[config.mk]
export PLATFORM = ihp-sg13g2
export DESIGN_NAME = pattern_gen_flat
export DESIGN_NICKNAME = d
export VERILOG_FILES = /design/src/rtl/pattern_gen_pkg.sv /design/src/rtl/pattern_gen_if.sv /design/src/rtl/pattern_step.sv /design/src/rtl/pattern_gen.sv /design/src/flat_wrapper.sv
export SDC_FILE = /design/constraint.sdc
export NUM_CORES = 1
export LEC_CHECK = 0
export BUFFER_PORTS_ARGS = -buffer_cell sg13g2_buf_2
export CAP_MARGIN = 10
export CORE_MARGIN = 24
export CORE_UTILIZATION = 50
export DETAILED_ROUTE_END_ITERATION = 10
export MAX_ROUTING_LAYER = Metal4
export PLACE_DENSITY = 0.73
export SETUP_SLACK_MARGIN = 0.5
export SLEW_MARGIN = 15
export SYNTH_ARGS = -nofsm -noshare
export SYNTH_HDL_FRONTEND = slang
export SYNTH_HIERARCHICAL = 1
export SYNTH_SLANG_ARGS = --single-unit
[constraint.sdc]
create_clock -name clk -period 1.43 [get_ports clk]
set_input_delay 0.2145 -clock clk [delete_from_list [all_inputs] [get_ports clk]]
set_output_delay 0.2145 -clock clk [all_outputs]
set_load 0.01 [all_outputs]
[src/rtl/pattern_gen_pkg.sv]
// pattern_gen_pkg
// Shared type definitions for the pattern generator:
//   mode_e  - pattern selection carried on the mode input
//   state_e - burst FSM states
package pattern_gen_pkg;

    typedef enum logic [1:0] {
        MODE_CONST  = 2'd0,
        MODE_TOGGLE = 2'd1,
        MODE_COUNT  = 2'd2,
        MODE_WALK   = 2'd3
    } mode_e;

    typedef enum logic [1:0] {
        ST_IDLE = 2'd0,
        ST_RUN  = 2'd1,
        ST_DONE = 2'd2
    } state_e;

endpackage

[src/rtl/pattern_gen_if.sv]
// pattern_gen_if
// Control and valid/ready stream bundle of the pattern generator.
//   start, mode, burst_len, seed : burst request from the harness
//   data, valid / ready          : output stream to the sink
//   busy, done                   : burst status
// modport master : the generator
// modport slave  : harness / sink side
interface pattern_gen_if #(
    parameter int unsigned WIDTH = 8,
    parameter int unsigned LEN_W = 8
);
    logic             start;
    logic [1:0]       mode;
    logic [LEN_W-1:0] burst_len;
    logic [WIDTH-1:0] seed;
    logic [WIDTH-1:0] data;
    logic             valid;
    logic             ready;
    logic             busy;
    logic             done;

    modport master (
        input  start, mode, burst_len, seed, ready,
        output data, valid, busy, done
    );

    modport slave (
        output start, mode, burst_len, seed, ready,
        input  data, valid, busy, done
    );
endinterface

[src/rtl/pattern_step.sv]
// pattern_step
// Combinational next-word function of the generator.
//   i_mode : pattern mode
//   i_cur  : current word
//   o_nxt  : word following i_cur in the selected pattern
module pattern_step
    import pattern_gen_pkg::*;
#(
    parameter int unsigned WIDTH = 8
) (
    input  mode_e            i_mode,
    input  logic [WIDTH-1:0] i_cur,
    output logic [WIDTH-1:0] o_nxt
);

    always_comb begin
        o_nxt = i_cur;
        case (i_mode)
            MODE_CONST:  o_nxt = i_cur;
            MODE_TOGGLE: o_nxt = ~i_cur;
            MODE_COUNT:  o_nxt = i_cur + WIDTH'(1);
            // rotate left; MSB re-enters at bit 0
            MODE_WALK:   o_nxt = {i_cur[WIDTH-2:0], i_cur[WIDTH-1]};
            default:     o_nxt = i_cur;
        endcase
    end

endmodule

[src/rtl/pattern_gen.sv]
// pattern_gen
// Registered data-pattern source. A start request in IDLE latches mode,
// seed and length, then streams burst_len words over valid/ready and
// pulses done for one cycle. A zero-length request goes straight to DONE.
//   clk   : system clock, rising edge
//   rst_n : asynchronous active-low reset
//   bus   : pattern_gen_if master (request, stream and status signals)
module pattern_gen
    import pattern_gen_pkg::*;
#(
    parameter int unsigned WIDTH = 8,
    parameter int unsigned LEN_W = 8
) (
    input logic            clk,
    input logic            rst_n,
    pattern_gen_if.master  bus
);

    state_e           r_state, w_state_nxt;
    mode_e            r_mode,  w_mode_nxt;
    logic [WIDTH-1:0] r_data,  w_data_nxt, w_step;
    logic             r_valid, w_valid_nxt;
    logic [LEN_W-1:0] r_rem,   w_rem_nxt;

    pattern_step #(.WIDTH(WIDTH)) u_step (
        .i_mode (r_mode),
        .i_cur  (r_data),
        .o_nxt  (w_step)
    );

    always_ff @(posedge clk or negedge rst_n) begin
        if (!rst_n) begin
            r_state <= ST_IDLE;
            r_mode  <= MODE_CONST;
            r_data  <= '0;
            r_valid <= 1'b0;
            r_rem   <= '0;
        end else begin
            r_state <= w_state_nxt;
            r_mode  <= w_mode_nxt;
            r_data  <= w_data_nxt;
            r_valid <= w_valid_nxt;
            r_rem   <= w_rem_nxt;
        end
    end

    always_comb begin
        w_state_nxt = r_state;
        w_mode_nxt  = r_mode;
        w_data_nxt  = r_data;
        w_valid_nxt = r_valid;
        w_rem_nxt   = r_rem;
        case (r_state)
            ST_IDLE: begin
                if (bus.start) begin
                    if (bus.burst_len != '0) begin
                        w_mode_nxt  = mode_e'(bus.mode);
                        w_data_nxt  = bus.seed;
                        w_valid_nxt = 1'b1;
                        w_rem_nxt   = bus.burst_len;
                        w_state_nxt = ST_RUN;
                    end else begin
                        w_state_nxt = ST_DONE;
                    end
                end
            end
            ST_RUN: begin
                // a stall (valid && !ready) falls through with everything held
                if (r_valid && bus.ready) begin
                    if (r_rem == LEN_W'(1)) begin
                        w_valid_nxt = 1'b0;
                        w_rem_nxt   = '0;
                        w_state_nxt = ST_DONE;
                    end else begin
                        w_data_nxt = w_step;
                        w_rem_nxt  = r_rem - LEN_W'(1);
                    end
                end
            end
            ST_DONE: w_state_nxt = ST_IDLE;
            default: w_state_nxt = ST_IDLE;
        endcase
    end

    assign bus.data  = r_data;
    assign bus.valid = r_valid;
    assign bus.busy  = (r_state != ST_IDLE);
    assign bus.done  = (r_state == ST_DONE);

endmodule

[src/flat_wrapper.sv]
// flat-port wrapper written by rule: the top's interface ports become plain ports
module pattern_gen_flat import pattern_gen_pkg::*;
#(
    parameter int unsigned WIDTH = 8,
    parameter int unsigned LEN_W = 8
)
  (clk, rst_n, bus_start, bus_mode, bus_burst_len, bus_seed, bus_ready, bus_data, bus_valid, bus_busy, bus_done);
  pattern_gen_if #(.WIDTH(WIDTH), .LEN_W(LEN_W)) bus_i ();
  input logic clk;
  input logic rst_n;
  input wire logic [$bits(bus_i.start)-1:0] bus_start;
  input wire logic [$bits(bus_i.mode)-1:0] bus_mode;
  input wire logic [$bits(bus_i.burst_len)-1:0] bus_burst_len;
  input wire logic [$bits(bus_i.seed)-1:0] bus_seed;
  input wire logic [$bits(bus_i.ready)-1:0] bus_ready;
  output wire logic [$bits(bus_i.data)-1:0] bus_data;
  output wire logic [$bits(bus_i.valid)-1:0] bus_valid;
  output wire logic [$bits(bus_i.busy)-1:0] bus_busy;
  output wire logic [$bits(bus_i.done)-1:0] bus_done;
  assign bus_i.start = bus_start;
  assign bus_i.mode = bus_mode;
  assign bus_i.burst_len = bus_burst_len;
  assign bus_i.seed = bus_seed;
  assign bus_i.ready = bus_ready;
  assign bus_data = bus_i.data;
  assign bus_valid = bus_i.valid;
  assign bus_busy = bus_i.busy;
  assign bus_done = bus_i.done;
  pattern_gen #(.WIDTH(WIDTH), .LEN_W(LEN_W)) u_core (.clk(clk), .rst_n(rst_n), .bus(bus_i));
endmodule
==> results.md, run 1 <==
- number of global-route vias before repair: 1559
- post-synth design cell area: 2820 sq um
- number of antenna violations at the first check in global routing: 0
- latest clock arrival within the worst-skew pair: 0.19 ns
- core area: 5380 sq um
- Syn Nets: 208
- post-route core utilization: 66.9%
- CP arrival: 1.22 ns
- count of buffers from port buffering: 32
- critical path class: flip-flop to flip-flop
- final setup violation count: 0
- element type at the critical path start: flip-flop
- global-route wire length before repair: 9710 um
- maximum buffer depth of the clock tree: 2
- relative slew slack: 90.4%
- Min Clock Period, post-route: 1.14 ns
- pins over their fanout limit: 0
- Peak VDD IR: 0.00913 V
- sequential-to-total area share from yosys stat: 36.5%
- tap cell count: 0
- top-area cell type share of the netlist area: 36.5%
- antenna viol nets, final: 0
- via count: 1636
- LEAKAGE: 136 nW
- average instance area after synthesis: 15.1 sq um
- count of clock tree sinks: 21
- number of max-slew violations in the final report: 0
- sum of overflow across all layers after global routing: 0
- layout overhead on the synthesized area: 27.8%
- post-cts hold buffer count: 0
- Worst Slack Setup Final: 0.291 ns
- flip-flop and latch count after synthesis: 21
- worst hold slack after final layout: 0.216 ns
- last weighted congestion value of the routability-driven placer: 0.639
- I/O Pins: 33
- width of the die: 123 um
- clock-pin slew reported for the worst setup and hold paths after clock tree synthesis: 0.05 ns
- Rows: 19
- crit end category: flip-flop
- Starting DRT DRC Count: 101
- DIE AREA: 15100 sq um
- fill cell total of the finished layout: 268
- most common flop cell mapped by yosys: dfrbpq_1
- antenna cell count: 0
- Post-synth top cells: dfrbpq_1, mux2_1, inv_1, nand2_1, o21ai_1
- slew at the pin closest to its max-slew limit: 0.240 ns
- dpl hpwl: 4730 um
- total track usage: 7.78%
- max-capacitance violation count: 0
- Mapped Cells: 186
- DP Worst Slack: 0.184 ns
- Final period util: 79.6%
- proportion of layout cells with a drive suffix above 1: 33.6%
- top achievable clock speed: 878 MHz
- largest net degree at the start of global routing: 9
- number of hold violations in the final report: 0
- wire length per cell: 25.1 um
- unrepaired setup endpoints after global routing: true
- cell accounting for the most synthesized area: dfrbpq_1
- maximum fanout along the worst path: 3
- Setup Total Neg Slack: 0 ns
- die height: 123 um
- setup skew after layout: 0.00389 ns
- cell at the root of the clock tree: buf_4
- first-pass iteration count of the detailed router: 4
- dominant cells by area after synthesis: dfrbpq_1, mux2_1, a221oi_1, o21ai_1, a21o_1
- TritonCTS clock tree: done
- critical path data required time: 1.51 ns
- Clock H-tree levels: 2
- Vias per Instance: 6.32
- routed wire length: 6510 um
- status: finished, final reports clean
- path class of the lowest-slack min-delay path: input port to flip-flop
- number of DRC violations after detailed routing: 0
- number of buffers inserted during clock tree synthesis: 5
- Final nets: 280
- effective utilization at floorplan: 52.4%
- synthesis warning total: 5
- distinct cell type count of the synthesized netlist: 28
- power density over cell area: 996 nW/um^2
## final cells by class
type	instances	area, sq um	share of cell area, %
inverter	15	85.3	2.37
clock buffer	5	72.6	2.02
clock inverter	3	16.3	0.454
timing repair buffer	75	717	19.9
sequential	21	1050	29.1
multi-input combinational	140	1660	46.1
## critical path, stage by stage (launching register included)
cell and delay [ns]:
dfrbpq_2 0.20, nor4_2 0.19, nand4_1 0.19, buf_1 0.11, buf_1 0.08, buf_2 0.10
nor3_2 0.09, o21ai_1 0.07
## final timing paths
path / start / end / slack, ns / depth (start not counted)
min in group asynchronous: rst_n / u_core/r_rem[4] / 0.27 / 1
worst max-delay path: u_core/r_rem[3] / u_core/bus.valid / 0.29 / 7
worst min register to register: u_core/bus.valid / u_core/bus.valid / 0.33 / 2
worst max register to register: u_core/r_rem[3] / u_core/bus.valid / 0.29 / 7
worst min-delay path: bus_mode[1] / u_core/r_mode[1] / 0.22 / 2
max in group asynchronous: rst_n / u_core/bus.data[7] / 0.85 / 2
## stage by stage
step                      cell area [sq um]  total power, mW  std cells
after floorplan                        2850             2.58        186
after global placement                 3130             2.89        224
after detailed placement               3130             2.93        224
after CTS                              3420             3.38        249
after global routing                   3600             3.80        259
final                                  3600             3.59        259
## report_power, final
part           switching (mW)  total [mW]  internal, mW
sequential              0.212        1.42          1.21
clock                   0.144       0.279         0.135
combinational           0.884        1.88         0.999
total                    1.24        3.59          2.35
## repair_timing
item,4_1_cts,5_1_grt
pin swaps,12,17
cloned,0,0
setup buffers,17,10
setup endpoints to repair,23,23
endpoints found under the hold margin,0,0
gates resized for setup,19,21
## sequential cells by signal (all words and copies together), names as in the netlist
name              cells
u_core/bus.data       8
u_core/bus.valid      1
u_core/r_mode         2
u_core/r_rem          8
u_core/r_state        2
## routing by layer
layer   share of wire [%]  wire length (um)  track usage, %
Metal4                3.0               197               0
Metal5                  0                 0               -
Metal3                 39              2560            7.83
Metal2                 58              3760            15.5
## kinds of logic after synthesis
| group | after synthesis | share of synthesized area (%) |
|---|---|---|
| AOI/OAI and AO/OA | 51 | 20.1 |
| xor gates and xnor gates | 2 | 1.03 |
| buffers and inverters | 25 | 7.28 |
| DFF | 21 | 36.5 |
| muxes | 21 | 13.5 |
| and+or+nand+nor | 66 | 21.5 |
## layout by cell type (no fill, tap or decap)
master / n
a21o_2: 1
a22oi_1: 5
nor2_2: 2
dfrbpq_1: 10
nand2_2: 4
or2_1: 3
buf_2: 42
or2_2: 1
nor3_2: 3
nor4_1: 1
nor2_1: 12
nor3_1: 5
a21oi_1: 9
mux2_1: 21
buf_8: 5
and4_1: 1
inv_2: 2
nand4_1: 3
nand2_1: 11
nand2b_2: 2
inv_1: 16
nand3_1: 2
a221oi_1: 10
nand2b_1: 4
buf_1: 26
nor2b_1: 4
dfrbpq_2: 11
a21oi_2: 2
nor4_2: 4
a21o_1: 9
and2_1: 2
or4_1: 1
xnor2_1: 2
o21ai_1: 15
nor2b_2: 1
buf_4: 7
(Power assumes the default switching activity.)
==> run 2, diff against run 1 <==
--- a/config.mk
+++ b/config.mk
@@ -11,7 +11,7 @@
 export CORE_UTILIZATION = 50
 export DETAILED_ROUTE_END_ITERATION = 10
 export MAX_ROUTING_LAYER = Metal4
-export PLACE_DENSITY = 0.73
+export PLACE_DENSITY = 0.76
 export SETUP_SLACK_MARGIN = 0.5
 export SLEW_MARGIN = 15
 export SYNTH_ARGS = -nofsm -noshare
==> constraint.sdc (replaced) <==
create_clock -name clk -period 0.95 [get_ports clk]
set_input_delay 0.1425 -clock clk [delete_from_list [all_inputs] [get_ports clk]]
set_output_delay 0.1425 -clock clk [all_outputs]
set_load 0.01 [all_outputs]
==> run 2 against run 1 <==
  * The run now ends with setup timing unresolved
  * Sequential power is 46% higher
  * Clock skew is 0.0011 ns lower
  * Register-to-register slack worse by 0.58 ns
  * Global-route usage is 1.8 points higher
  * Design area is 18% higher
  * Critical path depth is 1 lower
  * Clock power is 51% higher
  * Total power is 79% higher
  * Worst hold slack worse by 0.079 ns
  * Routed wire length is 26% higher
  * Largest cell class unchanged
==> results.md, run 2 (synthesis gave the netlist of run 1 again) <==
- status: finished, violations left
- violations in the final reports: setup timing
- most common library cell in the layout ignoring fill and taps: buf_1
- proportion of layout cells with a drive suffix above 1: 35.3%
- cells along the critical path: nand4_1 > or2_1 > o21ai_1 > a221oi_1 > mux2_1 > mux2_1
- slowest CP cell: dfrbpq_2
- setup skew after layout: 0.00278 ns
- worst r2r path cells: 6
- largest net degree at the start of global routing: 9
- post-cts hold buffer count: 0
- pins over their fanout limit: 0
- crit end category: flip-flop
- Starting DRT DRC Count: 166
- reg-to-reg slack, setup: -0.29 ns
- DIE AREA: 15100 sq um
- antenna cell count: 0
- latest clock arrival within the worst-skew pair: 0.20 ns
- element type at the critical path start: flip-flop
- path class of the lowest-slack min-delay path: input port to flip-flop
- post-route core utilization: 79.1%
- tap cell count: 0
- Max stage delay on crit path: 0.19 ns
- Final period util: 131%
- number of cells on the worst hold path: 2
- relative slew slack: 91.6%
- Clock H-tree levels: 2
- Rows: 19
- sum of overflow across all layers after global routing: 0
- layout overhead on the synthesized area: 50.9%
- count of clock tree sinks: 21
- top achievable clock speed: 806 MHz
- Worst Min Path Start: bus_mode[1]
- power density over cell area: 1510 nW/um^2
- Min Clock Period, post-route: 1.24 ns
- source of the worst register-to-register timing path: u_core/bus.data[2]
- Peak VDD IR: 0.0153 V
- final setup violation count: 17
- cell repeated most along the worst path: mux2_1
- maximum fanout along the worst path: 2
- TritonCTS clock tree: done
- LEAKAGE: 113 nW
- clock-pin slew reported for the worst setup and hold paths after clock tree synthesis: 0.05 ns
- wire length per cell: 27.0 um
- critical path data required time: 1.03 ns
- Setup Total Neg Slack: -3.05 ns
- number of global-route vias before repair: 1748
- worst r2r dst: u_core/bus.data[6]
- CP arrival: 1.32 ns
- terminating pin of the worst hold path: u_core/r_mode[1]
- routed wire length: 8190 um
- max-capacitance violation count: 0
- cell at the root of the clock tree: buf_4
- last weighted congestion value of the routability-driven placer: 0.634
- critical path class: flip-flop to flip-flop
- core area: 5380 sq um
- first-pass iteration count of the detailed router: 4
- number of hold violations in the final report: 0
- dpl hpwl: 5550 um
- fill cell total of the finished layout: 193
- number of DRC violations after detailed routing: 0
- total track usage: 9.55%
- die height: 123 um
- unrepaired setup endpoints after global routing: true
- via count: 1968
- maximum buffer depth of the clock tree: 2
- number of antenna violations at the first check in global routing: 0
- Final nets: 324
- antenna viol nets, final: 0
- Vias per Instance: 6.50
- global-route wire length before repair: 11900 um
- effective utilization at floorplan: 52.4%
- slew at the pin closest to its max-slew limit: 0.212 ns
- Worst Slack Setup Final: -0.291 ns
- number of max-slew violations in the final report: 0
- number of buffers inserted during clock tree synthesis: 5
- top library cells by usage in the layout, fill and taps aside: buf_1, buf_2, buf_8, mux2_1, inv_1
- I/O Pins: 33
- width of the die: 123 um
- count of buffers from port buffering: 32
run 2: changes by cell type in the layout (fill, tap and decap cells not counted), sizes merged:
cell	previous run	this run
buf	80	124
run 2: final cells by class:
class                           count  area [sq um]  area share [%]
Multi-Input combinational cell    140          1670            39.3
Timing Repair Buffer              119          1330            31.3
Sequential cell                    21          1060            24.8
Inverter                           15           107            2.52
Clock buffer                        5          72.6            1.71
Clock inverter                      3          16.3           0.384
run 2: worst max path at each step:
stage,start,end,slack (ns)
4_1_cts,u_core/r_rem[7],u_core/bus.data[4],-0.16
3_3_place_gp,u_core/r_rem[7],u_core/bus.data[5],-0.15
3_5_place_dp,u_core/r_rem[7],u_core/bus.data[4],-0.21
6_report,u_core/bus.data[2],u_core/bus.data[6],-0.29
2_1_floorplan,u_core/bus.data[2],u_core/bus.data[7],-0.15
5_1_grt,u_core/bus.data[2],u_core/bus.data[6],-0.32
run 2: routing by layer:
layer / share of wire [%] / wire [um] / vias to the layer above / global-route usage, %
Metal5: 0 / 0 / - / -
Metal1: - / - / 922 / -
Metal4: 12 / 960 / 0 / 0.211
Metal3: 34 / 2820 / 153 / 8.62
Metal2: 54 / 4410 / 893 / 20.1
run 2: power breakdown:
| part | internal, mW | switching (mW) | total (mW) |
|---|---|---|---|
| Clock | 0.204 | 0.218 | 0.422 |
| Sequential | 1.84 | 0.242 | 2.08 |
| Combinational | 2.17 | 1.76 | 3.93 |
| Total | 4.21 | 2.22 | 6.43 |
run 2: what timing repair did:
| item | 4_1_cts | 5_1_grt |
|---|---|---|
| setup buffers | 7 | 16 |
| endpoints found under the setup margin | 32 | 32 |
| pin swaps | 11 | 15 |
| gates cloned | 0 | 0 |
| resized for setup | 41 | 19 |
run 2: metrics by stage:
stage	power [mW]	cells	worst slack, ns	hold WS (ns)	area [sq um]
finish	6.43	303	-0.291	0.137	4250
global route	6.79	303	-0.319	0.131	4250
CTS	6.00	287	-0.158	0.134	4030
detailed placement	4.90	272	-0.207	0.281	3570
global placement	4.77	272	-0.148	0.274	3570
floorplan	4.04	186	-0.153	0.240	2930
run 2: worst max-delay path, delay by kind of cell (launching register included):
family,cells,cell delay [ns]
muxes,2,0.28
DFF,1,0.19
and+or+nand+nor,2,0.36
AOI/OAI and AO/OA,2,0.29
==> run 3, diff against run 2 <==
--- a/config.mk
+++ b/config.mk
@@ -10,7 +10,6 @@
 export CORE_MARGIN = 24
 export CORE_UTILIZATION = 50
 export DETAILED_ROUTE_END_ITERATION = 10
-export MAX_ROUTING_LAYER = Metal4
 export PLACE_DENSITY = 0.76
 export SETUP_SLACK_MARGIN = 0.5
 export SLEW_MARGIN = 15
==> run 3 against run 2 <==
  * The flow still finishes with violations (setup timing)
  * Die area stayed put
  * Design area barely moved
  * Combinational power about the same
  * Register-to-register slack hardly changed
  * Maximum frequency down 0.68%
  * Sequential power about the same
  * Sequential cell count did not move
  * Sequential share of layout area hardly changed
  * Setup slack worse by 0.0085 ns
  * Largest cell class unchanged
==> results.md, run 3 (synthesis gave the netlist of run 1 again) <==
- status: finished, violations left
- violations in the final reports: setup timing
- setup skew after layout: 0.00290 ns
- critical path class: flip-flop to flip-flop
- max-capacitance violation count: 0
- Final nets: 324
- largest net degree at the start of global routing: 9
- antenna viol nets, final: 0
- via count: 1980
- number of antenna violations at the first check in global routing: 0
- pins over their fanout limit: 0
- proportion of layout cells with a drive suffix above 1: 35.0%
- fill cell total of the finished layout: 194
- wire length on Metal3: 2830 um
- Clock H-tree levels: 2
- power density over cell area: 1510 nW/um^2
- relative slew slack: 91.6%
- kind of cell adding the most delay to the critical path: simple AND/OR/NAND/NOR gates
- DIE AREA: 15100 sq um
- sum of overflow across all layers after global routing: 0
- LEAKAGE: 114 nW
- latest clock arrival within the worst-skew pair: 0.19 ns
- routed wire length: 8100 um
- clock-pin slew reported for the worst setup and hold paths after clock tree synthesis: 0.05 ns
- I/O Pins: 33
- crit end category: flip-flop
- Starting DRT DRC Count: 249
- element type at the critical path start: flip-flop
- number of max-slew violations in the final report: 0
- first-pass iteration count of the detailed router: 5
- tap cell count: 0
- storage element area: 1060 sq um
- number of DRC violations after detailed routing: 0
- most common library cell in the layout ignoring fill and taps: buf_1
- Worst Slack Setup Final: -0.299 ns
- number of global-route vias before repair: 1747
- cell at the root of the clock tree: buf_4
- last weighted congestion value of the routability-driven placer: 0.511
- count of clock tree sinks: 21
- final setup violation count: 17
- maximum buffer depth of the clock tree: 2
- Worst Min Path Start: bus_mode[1]
- slowest CP cell: dfrbpq_2
- dpl hpwl: 5550 um
- cell repeated most along the worst path: mux2_1
- multi-input gate area in the final layout: 1670 sq um
- Non-Filler Cell Area, Final: 4250 sq um
- Min Clock Period, post-route: 1.25 ns
- worst hold slack after final layout: 0.141 ns
- antenna cell count: 0
- layout overhead on the synthesized area: 50.8%
- Final period util: 132%
- effective utilization at floorplan: 52.4%
- path class of the lowest-slack min-delay path: input port to flip-flop
- critical path data required time: 1.03 ns
- post-cts hold buffer count: 0
- Vias per Instance: 6.53
- CP arrival: 1.33 ns
- maximum fanout along the worst path: 2
- Metal2 WL: 4370 um
- Worst Setup SP: u_core/bus.data[2]
- number of buffers inserted during clock tree synthesis: 5
- number of hold violations in the final report: 0
- total track usage: 6.87%
- total length of routed Metal4 wires: 893 um
- global-route wire length before repair: 11900 um
- core area: 5380 sq um
- cells along the critical path: nand4_1 > or2_1 > o21ai_1 > a221oi_1 > mux2_1 > mux2_1
- source of the worst register-to-register timing path: u_core/bus.data[2]
- unrepaired setup endpoints after global routing: true
- highest metal used: Metal5
- wire length per cell: 26.7 um
- width of the die: 123 um
- die height: 123 um
- instance area at placement: 3570 sq um
- top library cells by usage in the layout, fill and taps aside: buf_1, buf_2, buf_8, mux2_1, inv_1
- slew at the pin closest to its max-slew limit: 0.211 ns
- Peak VDD IR: 0.0164 V
- Max stage delay on crit path: 0.19 ns
- TritonCTS clock tree: done
- count of buffers from port buffering: 32
- top achievable clock speed: 800 MHz
- Rows: 19
- total buffers and inverters traversed by the critical path: 0
==> run 3: power by group <==
part           internal, mW  total (mW)  switching (mW)
Sequential             1.84        2.08           0.244
Clock                 0.203       0.412           0.209
Combinational          2.17        3.92            1.75
Total                  4.21        6.41            2.20
==> run 3: worst paths after layout <==
path | to | slack [ns] | cells after the start
worst max register to register | u_core/bus.data[6] | -0.30 | 6
worst max-delay path | u_core/bus.data[6] | -0.30 | 6
min in group asynchronous | u_core/r_rem[7] | 0.20 | 1
worst min register to register | u_core/r_rem[1] | 0.35 | 1
worst min-delay path | u_core/r_mode[1] | 0.14 | 2
max in group asynchronous | u_core/r_state[1] | 0.54 | 2
==> run 3: final cells by class <==
class	count	area share (%)
Clock buffer	5	1.71
Timing Repair Buffer	119	31.3
Sequential cell	21	24.9
Clock inverter	3	0.384
Inverter	15	2.52
Multi-Input combinational cell	140	39.2
==> run 3: stage by stage <==
| step | util [%] | std cells | setup WS, ns | setup TNS [ns] | power [mW] |
|---|---|---|---|---|---|
| 2_1_floorplan | - | 186 | -0.153 | -0.955 | 4.04 |
| 3_3_place_gp | 66.4 | 272 | -0.148 | -1.97 | 4.77 |
| 3_5_place_dp | 66.4 | 272 | -0.207 | -2.94 | 4.90 |
| 4_1_cts | 75.0 | 287 | -0.158 | -1.48 | 6.00 |
| 5_1_grt | 79.0 | 303 | -0.319 | -3.88 | 6.77 |
| 6_report | 79.0 | 303 | -0.299 | -2.99 | 6.41 |
==> run 3: what timing repair did <==
action,in CTS,in global routing
pin swaps,11,15
gates resized for setup,41,18
endpoints found under the setup margin,32,32
setup buffers,7,16
endpoints found under the hold margin,0,0
==> run 3: metal layers <==
metal	global-route usage, %	vias up
Metal5	0	-
Metal3	8.76	165
Metal1	-	922
Metal2	20.0	891
Metal4	0.150	2
